### config.mk
export PLATFORM = ihp-sg13g2
export DESIGN_NAME = gen_scheduler
export DESIGN_NICKNAME = d
export VERILOG_FILES = /design/src/rtl/gen_scheduler.sv
export SDC_FILE = /design/constraint.sdc
export NUM_CORES = 1
export LEC_CHECK = 0
export ABC_AREA = 1
export BUFFER_PORTS_ARGS = -buffer_cell sg13g2_buf_2
export CORE_ASPECT_RATIO = 0.75
export CORE_UTILIZATION = 40
export CTS_BUF_LIST = sg13g2_buf_8
export CTS_CLUSTER_SIZE = 8
export DETAILED_ROUTE_END_ITERATION = 12
export PLACE_DENSITY = 0.75
export SLEW_MARGIN = 20
export SYNTH_ARGS = -nofsm -noshare
export SYNTH_HDL_FRONTEND = slang
export SYNTH_SLANG_ARGS = --single-unit
export TNS_END_PERCENT = 30
### constraint.sdc
create_clock -name out_stream_aclk -period 4.6 [get_ports out_stream_aclk]
set_input_delay 0.23 -clock out_stream_aclk [delete_from_list [all_inputs] [get_ports out_stream_aclk]]
set_output_delay 0.23 -clock out_stream_aclk [all_outputs]
set_load 0.1 [all_outputs]
### src/rtl/gen_scheduler.sv
// -----------------------------------------------------------------------------
// gen_scheduler
//
// Sequences one Game-of-Life generation across the ping-pong line BRAMs.
// The current bank (cur_bank) is both displayed and read by the next-state
// engine. Its single read port is shared, and the display always wins.
// Result rows are written into the other bank. The banks swap only on a
// display frame boundary, so a half-computed grid is never shown.
//
// Ports
//   out_stream_aclk        clock for all logic
//   periph_resetn          asynchronous active-low reset
//   pause / step           run control, sampled only in IDLE
//   init_busy              loader active; aborts any generation in progress
//   frame_start            display start-of-frame pulse; releases a bank swap
//   disp_req / disp_addr   display row read request (highest priority)
//   calc_done              engine finished the current row
//   ram_rd_en / ram_rd_addr  read port of the current bank
//   cur_bank               bank being displayed and read (0 = A, 1 = B)
//   disp_valid             display data on douta this cycle
//   eng_row_valid / eng_row_slot  engine data on douta and its line-buffer slot
//   calc_go / calc_row     engine start pulse and row being computed
//   wr_en / wr_addr        write port of bank ~cur_bank
//   gen_done / gen_count   swap pulse and completed-generation counter
//   busy                   high in any state other than IDLE
// -----------------------------------------------------------------------------
module gen_scheduler #(
  parameter int Y_SIZE  = 720,
  parameter int Y_WIDTH = $clog2(Y_SIZE)
) (
  input  logic               out_stream_aclk,
  input  logic               periph_resetn,
  input  logic               pause,
  input  logic               step,
  input  logic               init_busy,
  input  logic               frame_start,
  input  logic               disp_req,
  input  logic [Y_WIDTH-1:0] disp_addr,
  input  logic               calc_done,
  output logic               ram_rd_en,
  output logic [Y_WIDTH-1:0] ram_rd_addr,
  output logic               cur_bank,
  output logic               disp_valid,
  output logic               eng_row_valid,
  output logic [1:0]         eng_row_slot,
  output logic               calc_go,
  output logic [Y_WIDTH-1:0] calc_row,
  output logic               wr_en,
  output logic [Y_WIDTH-1:0] wr_addr,
  output logic               gen_done,
  output logic [31:0]        gen_count,
  output logic               busy
);

  typedef enum logic [2:0] {
    S_IDLE,
    S_PRIME,
    S_CALC,
    S_WRITE,
    S_ADVANCE,
    S_DONE
  } state_t;

  // Line-buffer slot codes.
  localparam logic [1:0] SLOT_TOP   = 2'd0;
  localparam logic [1:0] SLOT_MID   = 2'd1;
  localparam logic [1:0] SLOT_BOT   = 2'd2;
  localparam logic [1:0] SLOT_SHIFT = 2'd3;

  localparam logic [Y_WIDTH-1:0] ROW_LAST   = Y_WIDTH'(Y_SIZE - 1);
  localparam logic [Y_WIDTH-1:0] ROW_PENULT = Y_WIDTH'(Y_SIZE - 2);

  state_t             r_state;
  logic [Y_WIDTH-1:0] r_row;        // row being computed (r)
  logic [1:0]         r_prime_idx;  // which of the three priming reads is next
  logic               r_cur_bank;
  logic               r_disp_valid;
  logic               r_eng_valid;
  logic [1:0]         r_eng_slot;
  logic               r_calc_go;
  logic               r_wr_en;
  logic               r_gen_done;
  logic [31:0]        r_gen_count;
  logic               r_busy;

  logic               w_eng_req;
  logic               w_eng_grant;
  logic [Y_WIDTH-1:0] w_eng_addr;
  logic [1:0]         w_eng_slot;

  // Engine read request for the current state. The row below r+1 is r+2,
  // which wraps to 0 only when r is the second-to-last row.
  // NOTE: every signal written in always_comb gets a default first, so no
  // path leaves it unassigned and no latch is inferred.
  always_comb begin
    w_eng_req  = 1'b0;
    w_eng_addr = '0;
    w_eng_slot = SLOT_TOP;
    case (r_state)
      S_PRIME: begin
        w_eng_req = 1'b1;
        case (r_prime_idx)
          2'd0: begin
            w_eng_addr = ROW_LAST;
            w_eng_slot = SLOT_TOP;
          end
          2'd1: begin
            w_eng_addr = '0;
            w_eng_slot = SLOT_MID;
          end
          default: begin
            w_eng_addr = Y_WIDTH'(1);
            w_eng_slot = SLOT_BOT;
          end
        endcase
      end
      S_ADVANCE: begin
        w_eng_req  = 1'b1;
        w_eng_addr = (r_row == ROW_PENULT) ? '0 : r_row + Y_WIDTH'(2);
        w_eng_slot = SLOT_SHIFT;
      end
      default: ;
    endcase
  end

  // The display owns the port whenever it asks; an engine read waits.
  assign w_eng_grant = w_eng_req & ~disp_req;
  assign ram_rd_en   = disp_req | w_eng_req;
  assign ram_rd_addr = disp_req ? disp_addr : w_eng_addr;

  // NOTE: sequential state uses non-blocking assignments only, so every
  // register samples the pre-edge values of the others.
  always_ff @(posedge out_stream_aclk or negedge periph_resetn) begin
    if (!periph_resetn) begin
      r_state      <= S_IDLE;
      r_row        <= '0;
      r_prime_idx  <= 2'd0;
      r_cur_bank   <= 1'b0;
      r_disp_valid <= 1'b0;
      r_eng_valid  <= 1'b0;
      r_eng_slot   <= SLOT_TOP;
      r_calc_go    <= 1'b0;
      r_wr_en      <= 1'b0;
      r_gen_done   <= 1'b0;
      r_gen_count  <= '0;
      r_busy       <= 1'b0;
    end else begin
      // BRAM read latency is one cycle: the valids trail the grants by one.
      r_disp_valid <= disp_req;
      r_eng_valid  <= w_eng_grant;
      r_eng_slot   <= w_eng_grant ? w_eng_slot : SLOT_TOP;
      r_calc_go    <= 1'b0;
      r_wr_en      <= 1'b0;
      r_gen_done   <= 1'b0;

      if (init_busy) begin
        // The loader is rewriting the grid. Drop the partial generation,
        // including a read landing next cycle. Bank and count are kept.
        r_state     <= S_IDLE;
        r_row       <= '0;
        r_prime_idx <= 2'd0;
        r_eng_valid <= 1'b0;
        r_eng_slot  <= SLOT_TOP;
        r_busy      <= 1'b0;
      end else begin
        case (r_state)
          S_IDLE: begin
            if (!pause || step) begin
              r_state     <= S_PRIME;
              r_row       <= '0;
              r_prime_idx <= 2'd0;
              r_busy      <= 1'b1;
            end
          end

          S_PRIME: begin
            if (w_eng_grant) begin
              if (r_prime_idx == 2'd2) begin
                r_prime_idx <= 2'd0;
                r_state     <= S_CALC;
                r_calc_go   <= 1'b1;
              end else begin
                r_prime_idx <= r_prime_idx + 2'd1;
              end
            end
          end

          S_CALC: begin
            if (calc_done) begin
              r_state <= S_WRITE;
              r_wr_en <= 1'b1;
            end
          end

          S_WRITE: begin
            r_state <= (r_row == ROW_LAST) ? S_DONE : S_ADVANCE;
          end

          S_ADVANCE: begin
            if (w_eng_grant) begin
              r_row     <= r_row + Y_WIDTH'(1);
              r_state   <= S_CALC;
              r_calc_go <= 1'b1;
            end
          end

          S_DONE: begin
            if (frame_start) begin
              r_cur_bank  <= ~r_cur_bank;
              r_gen_done  <= 1'b1;
              r_gen_count <= r_gen_count + 32'd1;
              r_state     <= S_IDLE;
              r_busy      <= 1'b0;
            end
          end

          default: begin
            r_state <= S_IDLE;
            r_busy  <= 1'b0;
          end
        endcase
      end
    end
  end

  assign cur_bank      = r_cur_bank;
  assign disp_valid    = r_disp_valid;
  assign eng_row_valid = r_eng_valid;
  assign eng_row_slot  = r_eng_slot;
  assign calc_go       = r_calc_go;
  assign calc_row      = r_row;
  assign wr_en         = r_wr_en;
  assign wr_addr       = r_row;
  assign gen_done      = r_gen_done;
  assign gen_count     = r_gen_count;
  assign busy          = r_busy;

endmodule
### ihp-sg13g2_excerpts/config.mk
# Excerpt of ihp-sg13g2/config.mk
# The design's config.mk overrides what is set with ?=.
export DONT_USE_CELLS += \
sg13g2_lgcp_1 \
sg13g2_sighold \
sg13g2_slgcp_1 \
sg13g2_dfrbp_2
export IO_PLACER_V ?= Metal2
export IO_PLACER_H ?= Metal3
export MIN_ROUTING_LAYER    ?= Metal2
export MAX_ROUTING_LAYER    ?= Metal5
### ihp-sg13g2_excerpts/tech.lef
# Excerpt of ihp-sg13g2/lef/sg13g2_tech.lef
LAYER Metal1
  TYPE ROUTING ;
  DIRECTION HORIZONTAL ;
  PITCH 0.42 ;
  WIDTH 0.16 ;
END Metal1
LAYER Metal2
  TYPE ROUTING ;
  DIRECTION VERTICAL ;
  PITCH 0.48 ;
  WIDTH 0.20 ;
END Metal2
LAYER Metal3
  TYPE ROUTING ;
  DIRECTION HORIZONTAL ;
  PITCH 0.42 ;
  WIDTH 0.20 ;
END Metal3
LAYER Metal4
  TYPE ROUTING ;
  DIRECTION VERTICAL ;
  PITCH 0.48 ;
  WIDTH 0.20 ;
END Metal4
LAYER Metal5
  TYPE ROUTING ;
  DIRECTION HORIZONTAL ;
  PITCH 0.42 ;
  WIDTH 0.20 ;
END Metal5
# Excerpt of ihp-sg13g2/lef/sg13g2_stdcell.lef
SITE CoreSite
  CLASS CORE ;
  SIZE 0.48 BY 3.78 ;
END CoreSite
### ihp-sg13g2_excerpts/setRC.tcl
# Excerpt of ihp-sg13g2/setRC.tcl
# kohm/um and pF/um, for estimates until the routed wires are extracted.
set_layer_rc -layer Metal2 -resistance 2.53519E-03 -capacitance 1.69121E-04
set_layer_rc -layer Metal3 -resistance 1.54329E-03 -capacitance 1.82832E-04
set_layer_rc -layer Metal4 -resistance 6.31424E-04 -capacitance 1.66454E-04
set_layer_rc -layer Metal5 -resistance 6.84051E-04 -capacitance 8.57431E-05
set_wire_rc -signal -resistance 2.07259E-03 -capacitance 1.73072E-04
set_wire_rc -clock -resistance 2.48603E-03 -capacitance 1.44812E-04
### ihp-sg13g2_excerpts/cells.lib
/* Parts of the Liberty data used for synthesis and timing (excerpt, values as in the source).
   Cells: for some kinds of gate, the type with the most total area after synthesis (run 1). Some
   cells of the worst setup path after layout (run 1) are included. Delay tables are given for some
   arcs of that path, cut to the rows and columns near its slews and loads. Further tables are
   examples, with their first few index points only. Everything else is left out. */
/* ihp-sg13g2/lib/sg13g2_stdcell_typ_1p20V_25C.lib */
library (sg13g2_stdcell_typ_1p20V_25C) {
  delay_model : table_lookup;
  capacitive_load_unit (1,pf);
  leakage_power_unit : "1pW";
  time_unit : "1ns";
  voltage_unit : "1V";
  nom_temperature : 25;
  nom_voltage : 1.2;
  operating_conditions (sg13g2_stdcell_typ_1p20V_25C) {
    process : 1;
    temperature : 25;
    voltage : 1.2;
  }
  power_lut_template (POWER_7x7ds1) {
    variable_1 : input_transition_time;
    variable_2 : total_output_net_capacitance;
  }
  lu_table_template (TIMING_DELAY_7x7ds1) {
    variable_1 : input_net_transition;
    variable_2 : total_output_net_capacitance;
  }
  power_lut_template (passive_POWER_7x1ds1) {
    variable_1 : input_transition_time;
  }
  cell (sg13g2_dfrbpq_1) {
    area : 48.9888;
    cell_leakage_power : 510.516;
    pin (Q) {
      direction : "output";
      function : "IQ";
      timing () {
        related_pin : "CLK";
        timing_sense : non_unate;
        timing_type : rising_edge;
        cell_fall (TIMING_DELAY_7x7ds1) {
          index_1 ("0.0186, 0.0966");
          index_2 ("0.039, 0.0648");
          values ( \
            "0.243731, 0.300859", \
            "0.281603, 0.338701" \
          );
        }
      }
    }
    pin (CLK) {
      direction : "input";
      capacitance : 0.00276968;
      rise_capacitance : 0.00296935;
      fall_capacitance : 0.00253673;
      internal_power () {
        rise_power (passive_POWER_7x1ds1) {
          index_1 ("0.0186, 0.0966, 0.174");
          values ( \
            "0.0110468, 0.0106605, 0.0106869" \
          );
        }
      }
    }
    pin (D) {
      direction : "input";
      capacitance : 0.00141962;
      rise_capacitance : 0.00140953;
      fall_capacitance : 0.00142972;
    }
    pin (RESET_B) {
      direction : "input";
      capacitance : 0.00508666;
      rise_capacitance : 0.00509659;
      fall_capacitance : 0.00507838;
    }
    ff (IQ,IQN) {
      clear : "RESET_B'";
      clocked_on : "CLK";
      next_state : "D";
    }
  }
  cell (sg13g2_inv_1) {
    area : 5.4432;
    cell_leakage_power : 63.0032;
    pin (Y) {
      direction : "output";
      function : "!(A)";
    }
    pin (A) {
      direction : "input";
      capacitance : 0.00286745;
      rise_capacitance : 0.0029192;
      fall_capacitance : 0.00281571;
    }
  }
  cell (sg13g2_inv_8) {
    area : 18.144;
    pin (Y) {
      direction : "output";
      function : "!(A)";
      timing () {
        related_pin : "A";
        timing_sense : negative_unate;
        timing_type : combinational;
        cell_rise (TIMING_DELAY_7x7ds1) {
          index_1 ("0.0966, 0.174");
          index_2 ("0.001, 0.1872, 0.312");
          values ( \
            "0.0300496, 0.127015, 0.172225", \
            "0.0366033, 0.160663, 0.211124" \
          );
        }
      }
    }
    pin (A) {
      direction : "input";
      capacitance : 0.0224507;
      rise_capacitance : 0.0228521;
      fall_capacitance : 0.0220493;
    }
  }
  cell (sg13g2_nand2_1) {
    area : 7.2576;
    cell_leakage_power : 81.2456;
    pin (Y) {
      direction : "output";
      function : "!(A*B)";
      timing () {
        related_pin : "A";
        timing_sense : negative_unate;
        timing_type : combinational;
        cell_rise (TIMING_DELAY_7x7ds1) {
          index_1 ("0.0186, 0.0966");
          index_2 ("0.001, 0.0234");
          values ( \
            "0.022718, 0.0868603", \
            "0.0437056, 0.129513" \
          );
        }
      }
      internal_power () {
        related_pin : "B";
        rise_power (POWER_7x7ds1) {
          index_1 ("0.0186, 0.0966, 0.174");
          index_2 ("0.001, 0.0234, 0.039");
          values ( \
            "0.00191815, 0.00206323, 0.00203896", \
            "0.00176814, 0.00192937, 0.00193448", \
            "0.00188254, 0.00186873, 0.00190522" \
          );
        }
      }
    }
    pin (A) {
      direction : "input";
      capacitance : 0.00288593;
      rise_capacitance : 0.00292764;
      fall_capacitance : 0.00284422;
    }
    pin (B) {
      direction : "input";
      capacitance : 0.00297812;
      rise_capacitance : 0.00309603;
      fall_capacitance : 0.0028602;
    }
  }
  cell (sg13g2_nor2_1) {
    area : 7.2576;
    pin (Y) {
      direction : "output";
      function : "!(A+B)";
      timing () {
        related_pin : "B";
        timing_sense : negative_unate;
        timing_type : combinational;
        cell_rise (TIMING_DELAY_7x7ds1) {
          index_1 ("0.0966, 0.174, 0.3294");
          index_2 ("0.001, 0.0234");
          values ( \
            "0.0583183, 0.203188", \
            "0.0706742, 0.236449", \
            "0.0875366, 0.294866" \
          );
        }
      }
    }
    pin (A) {
      direction : "input";
      capacitance : 0.00304068;
      rise_capacitance : 0.00301218;
      fall_capacitance : 0.00306918;
    }
    pin (B) {
      direction : "input";
      capacitance : 0.00291906;
      rise_capacitance : 0.00299277;
      fall_capacitance : 0.00284534;
    }
  }
}
**Cells and area after synthesis (run 1), for the excerpt's cell types**

Instances and area:

| library cell | count | total area (sq um) |
|---|---|---|
| dfrbpq_1 | 56 | 2,743.4 |
| nand2_1 | 43 | 312.1 |
| inv_1 | 55 | 299.4 |
| nor2_1 | 34 | 246.8 |
| inv_8 | 2 | 36.3 |
| other types (19) | 145 | 1,518.4 |
| all cells | 335 | 5,156.3 |

**Slew, load and delay along the final worst setup path (run 1)**

With extracted wires. A load is pins plus wire; the timer also models wire resistance, so a delay can differ from the table's value at that load.

- Path kind: register -> register
- Clock arrival at the launching flip-flop: 0.1714 ns

Arc by arc:

| library cell | timing arc | edge in and out | wire delay to the input (ns) | input slew (ns) | output load (pF) | arc delay (ns) | output arrival (ns) |
|---|---|---|---|---|---|---|---|
| dfrbpq_1 | CLK to Q | rise to fall | 0.0000 | 0.0284 | 0.0413 | 0.2531 | 0.4245 |
| inv_8 | A to Y | fall to rise | 0.0007 | 0.1315 | 0.0182 | 0.0431 | 0.4683 |
| nand2_2 | A to Y | rise to fall | 0.0000 | 0.0348 | 0.0127 | 0.0589 | 0.5272 |
| nor3_2 | C to Y | fall to rise | 0.0001 | 0.0504 | 0.0349 | 0.2109 | 0.7382 |
| nand4_1 | A to Y | rise to fall | 0.0005 | 0.2462 | 0.0185 | 0.2834 | 1.0220 |
| nor3_2 | C to Y | fall to rise | 0.0002 | 0.2572 | 0.0203 | 0.1997 | 1.2220 |
| nand4_1 | A to Y | rise to fall | 0.0002 | 0.1842 | 0.0173 | 0.2513 | 1.4734 |
| nor3_2 | C to Y | fall to rise | 0.0001 | 0.2327 | 0.0195 | 0.1898 | 1.6634 |
| nand4_1 | A to Y | rise to fall | 0.0003 | 0.1762 | 0.0216 | 0.2871 | 1.9508 |
| nor2_1 | B to Y | fall to rise | 0.0003 | 0.2754 | 0.0095 | 0.1550 | 2.1060 |
| nand3_1 | A to Y | rise to fall | 0.0001 | 0.1320 | 0.0037 | 0.0957 | 2.2018 |
| nand2_1 | A to Y | fall to rise | 0.0000 | 0.0728 | 0.0046 | 0.0499 | 2.2517 |
| nand2_1 | A to Y | rise to fall | 0.0000 | 0.0394 | 0.0044 | 0.0513 | 2.3031 |

- Arrival: 2.3031 ns
- Required time: 4.6584 ns
- Setup slack: 2.3553 ns

==> results of run 1 <==
[routing by layer]
metal,vias to the layer above,routed length [um]
Metal1,1309,-
Metal5,-,0
Metal3,21,4700
Metal4,0,67
Metal2,1088,5510
[cell families after synthesis]
| family | count (synthesis) | synth area share (%) |
|---|---|---|
| AND/OR/NAND/NOR | 144 | 23.8 |
| buffers and inverters | 68 | 8.06 |
| flip-flops | 56 | 53.2 |
| AO/OA/AOI/OAI | 42 | 7.81 |
| XOR/XNOR | 24 | 6.76 |
| multiplexers | 1 | 0.352 |
[through the flow]
step	utilization, %	hold WS, ps	power, mW	std cells
6_report	49.9	178	1.29	431
3_5_place_dp	48.2	272	1.04	422
2_1_floorplan	-	262	0.971	335
4_1_cts	49.9	167	1.30	431
5_1_grt	49.9	164	1.34	431
3_3_place_gp	48.2	271	1.04	422
[Yosys cell counts, drive strengths merged]
master,count,area share [%]
nor2,34,4.8
nor4,3,0.63
a221oi,2,0.56
nand3,14,2.5
buf,11,1.5
and2,6,1.1
dfrbpq,56,53
o21ai,17,3.0
xor2,10,2.8
nand4,8,1.7
a22oi,6,1.3
nand3b,2,0.49
nand2,45,6.5
mux2,1,0.35
nand2b,4,0.70
nor3,21,4.3
nor2b,7,1.2
a21oi,17,3.0
xnor2,14,3.9
inv,57,6.5
[placed cells by master (no fill, tap or decap), types with 7 or more instances in the layout]
cell type   n
nor2b_1     7
a21oi_1    17
xnor2_1    14
xor2_1     10
buf_8       9
buf_2      89
buf_1       9
nand4_1     8
nor3_1     17
o21ai_1    17
inv_1      55
nand2_1    43
dfrbpq_1   56
nand3_1    14
nor2_1     34
[sequential cells by signal, indices dropped and copies added (netlist names)]
register / flops
gen_count: 32
calc_row: 10
r_state: 3
eng_row_slot: 2
r_prime_idx: 2
busy: 1
calc_go: 1
cur_bank: 1
disp_valid: 1
eng_row_valid: 1
gen_done: 1
wr_en: 1
[worst paths after layout]
kind	startpoint	end	slack, ps	depth (start not counted)
hold / removal	disp_req	disp_valid	180	1
hold reg to reg	cur_bank	cur_bank	280	1
max in group asynchronous	periph_resetn	eng_row_slot[0]	3820	3
setup reg to reg	r_state[1]	gen_count[28]	2360	12
setup / recovery	r_state[1]	gen_count[28]	2360	12
min in group asynchronous	periph_resetn	calc_row[1]	260	1
[power groups by stage]
stage	sequential [mW]	clock [mW]	combinational [mW]
after floorplan	0.775	0	0.195
after global placement	0.722	0	0.319
after detailed placement	0.723	0	0.321
after CTS	0.717	0.259	0.322
after global routing	0.720	0.273	0.344
final	0.717	0.252	0.321
[final cells by class]
class	instances	area, um^2	share of cell area, %
clock buffer	9	212	3.45
timing repair buffer	98	873	14.2
inverter	57	336	5.45
sequential	56	2740	44.5
multi-input combinational	211	2000	32.4
==> flow_metrics.tcl, run 1 <==
set metrics [dict create \
    ys_seq_area_share_pct 53.2 \
    cts_tree "built" \
    setup-tns-final_ps 0 \
    timing.critical_path.buf_inv 1 \
    grtUsagemetal4_pct 0 \
    globalRouteOverflowTotal 0 \
    p_clk_share_pct 19.5 \
    cp_top_family "simple AND/OR/NAND/NOR gates" \
    maxCapViolCount 0 \
    nWellTaps 0 \
    routedWlPerCell_um 23.8 \
    grt_pass1_vias 2534 \
    finalMaxSlewViolations 0 \
    worstPathMaxFanout 8 \
    setup_viol 0 \
    crit_path_max_incr_delay_ps 290 \
    htreeDepth 3 \
    grt_use_metal3_pct 10.5 \
    clk_path_buf_depth 2 \
    fin_area_mm2 0.00616 \
    gr-max-usage-layer "Metal2" \
    drc_errors 0 \
    start_util_pct 41.8 \
    relSlewSlack_pct 86.3 \
    start_kind "register" \
    arrival_ps 2300 \
    grt_max_degree 9 \
    cts_made_buffers 9 \
    vdd_ir_drop_max_uv 2010 \
    hold_violations 0 \
    post-place-ws_ps 2290 \
    drt_iter0_drc 119 \
    p_seq_share_pct 55.6 \
    wirelength_mm 10.3 \
    status "finished clean" \
    clockRootBuffer "buf_8" \
    ant_nets 0 \
    syn_nets 353 \
    dp_hpwl_mm 8.49 \
    crit_path_end_kind "register" \
    placed_area_mm2 0.00595 \
    swShare_pct 29.5 \
    die_w_um 166 \
    rsz0062_at_grt "false" \
    tightest_slew_ps 343 \
    nNetsFinal 451 \
    crit_chain "inv_8 -> nand2_2 -> nor3_2 -> nand4_1 -> nor3_2 -> nand4_1 -> nor3_2 -> nand4_1 -> nor2_1 -> nand3_1 -> nand2_1 -> nand2_1" \
    drive_gt1_share_pct 24.8 \
    path_clk_slew_ps 30 \
    vias 2418 \
    cts.sinks 56 \
    synth-seq-cells 56 \
    n_fill_cell 737 \
    power_density_mw_per_mm2 209 \
    slowest_stage "nand4_1" \
    via_per_inst 5.61 \
    synth_area_mm2 0.00516 \
    dieArea_mm2 0.0221 \
    fin_ws_ps 2360 \
    place_congestion 0.489 \
    intPower_uw 909 \
    crit_required_ps 4660 \
    pin_count 90 \
    antenna_found_initial 0 \
    cts_setup_buffers 0 \
    p_leak_nw 414 \
    ctsResizeCount 0 \
    netlist_instances 335 \
    comb_power_share_pct 24.9 \
    p_switching_uw 381 \
    rows 25 \
    yosys_warnings 1 \
    track_usage_pct 6.41 \
    drv_fanout 0 \
    core_mm2 0.0123 \
    crit_type "register to register" \
    areaGrowthSynthToFinish_pct 19.5 \
    diodes 0 \
    synth_cell_type_count 24 \
    hold_buffers 0 \
    first_pass_iters 4 \
    clock.fmax_mhz 445 \
    port-buffer-count 89 \
    insertion_delay_ps 180 \
    min_path_type "primary input to register" \
    finalCriticalPeriod_ps 2240 \
    period_share_pct 48.8 \
    die_h_um 133 \
    fin_skew_ps 3.86 \
    grt_pass1_wl_mm 16.1 \
    grt_use_metal2_pct 15.7 \
    syn_avg_cell_area_um2 15.4 \
]
Power figures use the tool's default switching activity.
==> inputs of run 2 (changes only) <==
ABC_AREA = 0   (was 1)
PLACE_DENSITY = 0.77   (was 0.75)
clock period = 2 ns   (was 4.6 ns; I/O delays follow)
==> flow_metrics.tcl, run 2 <==
set metrics [dict create \
    status "finished clean" \
    die_w_um 169 \
    setup_viol 0 \
    netlist_instances 325 \
    period_share_pct 80.9 \
    largest_register_ffs 32 \
    path_clk_slew_ps 30 \
    p_clk_share_pct 24.7 \
    synth-seq-cells 56 \
    syn_avg_cell_area_um2 16.6 \
    cts_setup_buffers 0 \
    clk_path_buf_depth 2 \
    swShare_pct 19.7 \
    setup.worst_path.start "r_state[0]" \
    fin_skew_ps 3.93 \
    ys_top_cells_by_area "dfrbpq_1 51%, xnor2_1 7.0%, o21ai_1 5.4%" \
    setup-tns-final_ps 0 \
    wl_metal4_um 307 \
    antenna_found_initial 0 \
    areaGrowthSynthToFinish_pct 19.3 \
    fin_hold_ws_ps 66.7 \
    comb_power_share_pct 11.4 \
    grtUsagemetal4_pct 0 \
    multiInputGateArea_mm2 0.00235 \
    ctsResizeCount 0 \
    grt_pass1_wl_mm 16.9 \
    place_congestion 0.491 \
    vdd_ir_drop_max_uv 4690 \
    rsz0062_at_grt "false" \
    final_common_cell "buf_2" \
    vias 2549 \
    finalMaxSlewViolations 0 \
    dieArea_mm2 0.0229 \
    r2r_start "r_state[0]" \
    drive_gt1_share_pct 24.4 \
    start_util_pct 41.1 \
    finalCriticalPeriod_ps 1620 \
    min_from "disp_req" \
    grt_use_metal3_pct 10.4 \
    synth_top_area_share_pct 50.9 \
    die_h_um 136 \
    p_switching_uw 478 \
    synth_area_mm2 0.00539 \
    dp_hpwl_mm 8.86 \
    htreeDepth 3 \
    routedWlPerCell_um 25.2 \
    n_fill_cell 755 \
    worstPathMaxFanout 6 \
    track_usage_pct 6.45 \
    min_path_type "primary input to register" \
    crit_type "register to output pin" \
    tightest_slew_ps 422 \
    cts_made_buffers 9 \
    p_seq_share_pct 63.9 \
    grt_use_metal2_pct 16.1 \
    ant_nets 0 \
    clockRootBuffer "buf_8" \
    via_per_inst 5.93 \
    pin_count 90 \
    gr-max-usage-layer "Metal2" \
    synth_cell_type_count 31 \
    power.total_mw 2.42 \
    wirelength_mm 10.8 \
    globalRouteOverflowTotal 0 \
    synth_common_cells "56 x dfrbpq_1, 33 x nand2_1, 32 x o21ai_1" \
    diodes 0 \
    core_mm2 0.0131 \
    cts_tree "built" \
    p_leak_nw 454 \
    arrival_ps 1520 \
    rows 26 \
    ys.flop_type "dfrbpq_1" \
    nNetsFinal 444 \
    intPower_mw 1.94 \
    yosys_warnings 1 \
    hold_buffers 0 \
    layout_common_cells "89 x buf_2, 54 x dfrbpq_1, 33 x nand2_1" \
    grt_max_degree 9 \
    insertion_delay_ps 170 \
    port-buffer-count 89 \
    drt_iter0_drc 124 \
    wl_metal3_mm 4.82 \
    start_kind "register" \
    crit_path_end_kind "output pin" \
    relSlewSlack_pct 83.2 \
    ff_latch_area_mm2 0.00275 \
    synth_most_common_cell "dfrbpq_1" \
    wl_metal2_mm 5.71 \
    nWellTaps 0 \
    grt_pass1_vias 2602 \
    first_pass_iters 4 \
    drv_fanout 0 \
    cts.sinks 56 \
    maxCapViolCount 0 \
    ys_seq_area_share_pct 50.9 \
    hold_violations 0 \
    power_density_mw_per_mm2 376 \
    synth_top_cell_by_area "dfrbpq_1" \
    crit_required_ps 1900 \
    drc_errors 0 \
    syn_nets 343 \
    clock.fmax_mhz 618 \
]
[run 2: changes by cell type after synthesis, sizes merged, moves of 12 or more]
cell   change
inv       -41
nor2      -16
o21ai     +15
buf       +14
nand2     -12
nor3      -12
xnor2     +12
[run 2: final timing paths]
path,endpoint,slack [ps],depth (start not counted)
setup / recovery,ram_rd_addr[6],380,6
setup reg to reg,gen_count[20],440,6
hold / removal,disp_valid,70,1
hold reg to reg,gen_count[31],270,1
min in group asynchronous,calc_row[7],150,1
max in group asynchronous,calc_go,1360,3
[run 2: logic make-up (layout without fill, tap and decap cells)]
| family | after synthesis | in the layout | synth area share [%] |
|---|---|---|---|
| buf+inv | 41 | 146 | 5.52 |
| simple gates | 133 | 133 | 22.9 |
| xor+xnor | 42 | 42 | 11.3 |
| compound gates | 52 | 52 | 9.05 |
| mux | 1 | 1 | 0.336 |
| flops | 56 | 56 | 50.9 |
[run 2: routing by layer]
layer   vias to the layer above  part of all wire [%]
Metal5                        -                     0
Metal4                        0                   2.8
Metal3                       53                    44
Metal2                     1148                    53
Metal1                     1348                     -
[run 2: per-stage QoR]
stage	instances	worst slack (ps)	utilization (%)	cell area (um^2)
floorplan	325	41.8	-	5400
global placement	415	539	47.2	6190
detailed placement	415	457	47.2	6190
CTS	430	374	49.0	6430
global route	430	267	49.0	6430
finish	430	383	49.0	6430
[run 2: cell type report]
type	instances	share of cell area [%]
clock buffer	9	3.30
inverter	16	1.44
multi-input combinational	228	36.6
sequential	56	42.7
clock inverter	6	0.508
timing repair buffer	115	15.5
[run 2: critical path: stages, from the launching register on]
cell and delay [ps]:
dfrbpq_1 230, buf_1 160, nand2b_1 140, nor4_1 320
nor2_1 140, a22oi_1 110, buf_2 240
[run 2: power groups by stage]
stage	Sequential, mW	Clock (mW)	Combinational [mW]
after global placement	1.56	0	0.272
after global routing	1.55	0.654	0.294
after floorplan	1.59	0	0.173
after detailed placement	1.56	0	0.276
final	1.55	0.598	0.277
after CTS	1.55	0.615	0.277
==> inputs of run 3 (changes only) <==
PLACE_DENSITY = 0.75   (was 0.77)
clock period = 1.57 ns   (was 2 ns; I/O delays follow)
==> flow_metrics.tcl, run 3 (same netlist as run 2, synthesis figures left out) <==
set metrics [dict create \
    p_switching_uw 628 \
    hold_buffers 0 \
    power.total_mw 3.11 \
    drv_fanout 0 \
    setup-tns-final_ps 0 \
    finalCriticalPeriod_ps 1470 \
    clk_path_buf_depth 2 \
    via_per_inst 5.82 \
    dieArea_mm2 0.0229 \
    drive_gt1_share_pct 26.3 \
    swShare_pct 20.2 \
    dp_hpwl_mm 8.85 \
    vdd_ir_drop_max_uv 9920 \
    p_clk_share_pct 25.0 \
    r2r_start "r_state[1]" \
    setup.worst_path.start "r_state[0]" \
    place_congestion 0.518 \
    vias 2547 \
    relSlewSlack_pct 86.5 \
    ant_nets 0 \
    start_util_pct 41.1 \
    cts_made_buffers 9 \
    fin_skew_ps 5.99 \
    min_path_type "primary input to register" \
    layout_common_cells "87 x buf_2, 48 x dfrbpq_1, 33 x nand2_1" \
    die_w_um 169 \
    antenna_found_initial 0 \
    largest_register_ffs 32 \
    track_usage_pct 6.75 \
    post-place-ws_ps 196 \
    wirelength_mm 11.2 \
    insertion_delay_ps 180 \
    areaGrowthSynthToFinish_pct 21.1 \
    globalRouteOverflowTotal 0 \
    core_mm2 0.0131 \
    drt_iter0_drc 115 \
    cts.sinks 56 \
    grt_pass1_vias 2713 \
    fin_ws_ps 99.3 \
    first_pass_iters 4 \
    start_kind "register" \
    final_common_cell "buf_2" \
    p_seq_share_pct 63.2 \
    arrival_ps 1390 \
    port-buffer-count 89 \
    finalMaxSlewViolations 0 \
    crit_type "register to output pin" \
    die_h_um 136 \
    fin_hold_ws_ps 97.3 \
    pin_count 90 \
    nWellTaps 0 \
    power_density_mw_per_mm2 477 \
    routedWlPerCell_um 25.5 \
    cts_tree "built" \
    tightest_slew_ps 338 \
    status "finished clean" \
    crit_required_ps 1490 \
    grt_max_degree 9 \
    hold_violations 0 \
    rows 26 \
    intPower_mw 2.49 \
    htreeDepth 3 \
    setup_viol 0 \
    rsz0062_at_grt "false" \
    nNetsFinal 451 \
    n_fill_cell 789 \
    p_leak_nw 440 \
    ff_latch_area_mm2 0.00276 \
    crit_path_end_kind "output pin" \
    drc_errors 0 \
    comb_power_share_pct 11.8 \
    diodes 0 \
    min_from "calc_done" \
    clock.fmax_mhz 680 \
    ctsResizeCount 0 \
    clockRootBuffer "buf_8" \
    period_share_pct 93.7 \
    worstPathMaxFanout 7 \
    maxCapViolCount 0 \
    path_clk_slew_ps 30 \
    grt_pass1_wl_mm 17.6 \
    cts_setup_buffers 0 \
    multiInputGateArea_mm2 0.00236 \
]
[run 3: cell count changes in the layout (fill, tap and decap cells not counted), sizes merged]
cell	change
inv	+1
buf	+7
[run 3: routing by layer]
metal | part of all wire, % | vias up | global-route usage (%) | wire [um]
Metal5 | 0.21 | - | 0 | 23
Metal4 | 1.1 | 4 | 0.0617 | 126
Metal3 | 44 | 32 | 10.5 | 4910
Metal2 | 55 | 1144 | 17.3 | 6120
Metal1 | - | 1367 | - | -
[run 3: path summary, 6_finish.rpt]
check | to | slack [ps] | depth (start not counted)
min in group asynchronous | gen_count[11] | 150 | 1
max in group asynchronous | gen_count[25] | 870 | 3
setup reg to reg | gen_count[29] | 190 | 6
setup / recovery | ram_rd_addr[5] | 100 | 7
hold / removal | wr_en | 100 | 2
hold reg to reg | gen_count[31] | 270 | 1
[run 3: stage by stage]
step	cells	utilization (%)	instance area, um^2
4_1_cts	438	49.6	6500
5_1_grt	438	49.8	6530
6_report	438	49.8	6530
3_5_place_dp	422	47.7	6250
3_3_place_gp	422	47.7	6250
2_1_floorplan	325	-	5440
[run 3: worst max-delay path, stage by stage, from the launching register on]
cell	delay, ps
dfrbpq_1	180
buf_1	130
buf_1	120
or2_1	170
nor2_2	150
nand2b_1	120
o21ai_1	110
buf_2	240
[run 3: power groups by stage]
stage	logic (mW)	clock network [mW]	registers, mW
2_1_floorplan	0.220	0	2.02
4_1_cts	0.361	0.798	1.97
6_report	0.368	0.779	1.97
3_3_place_gp	0.355	0	1.99
5_1_grt	0.389	0.851	1.97
3_5_place_dp	0.359	0	1.99
[run 3: cell type report]
cell class	count	area share (%)
flip-flops and latches	56	42.2
clock buffers	9	3.25
multi-input cells	228	36.2
clock inverters	7	0.583
repair buffers	122	16.3
inverters	16	1.42
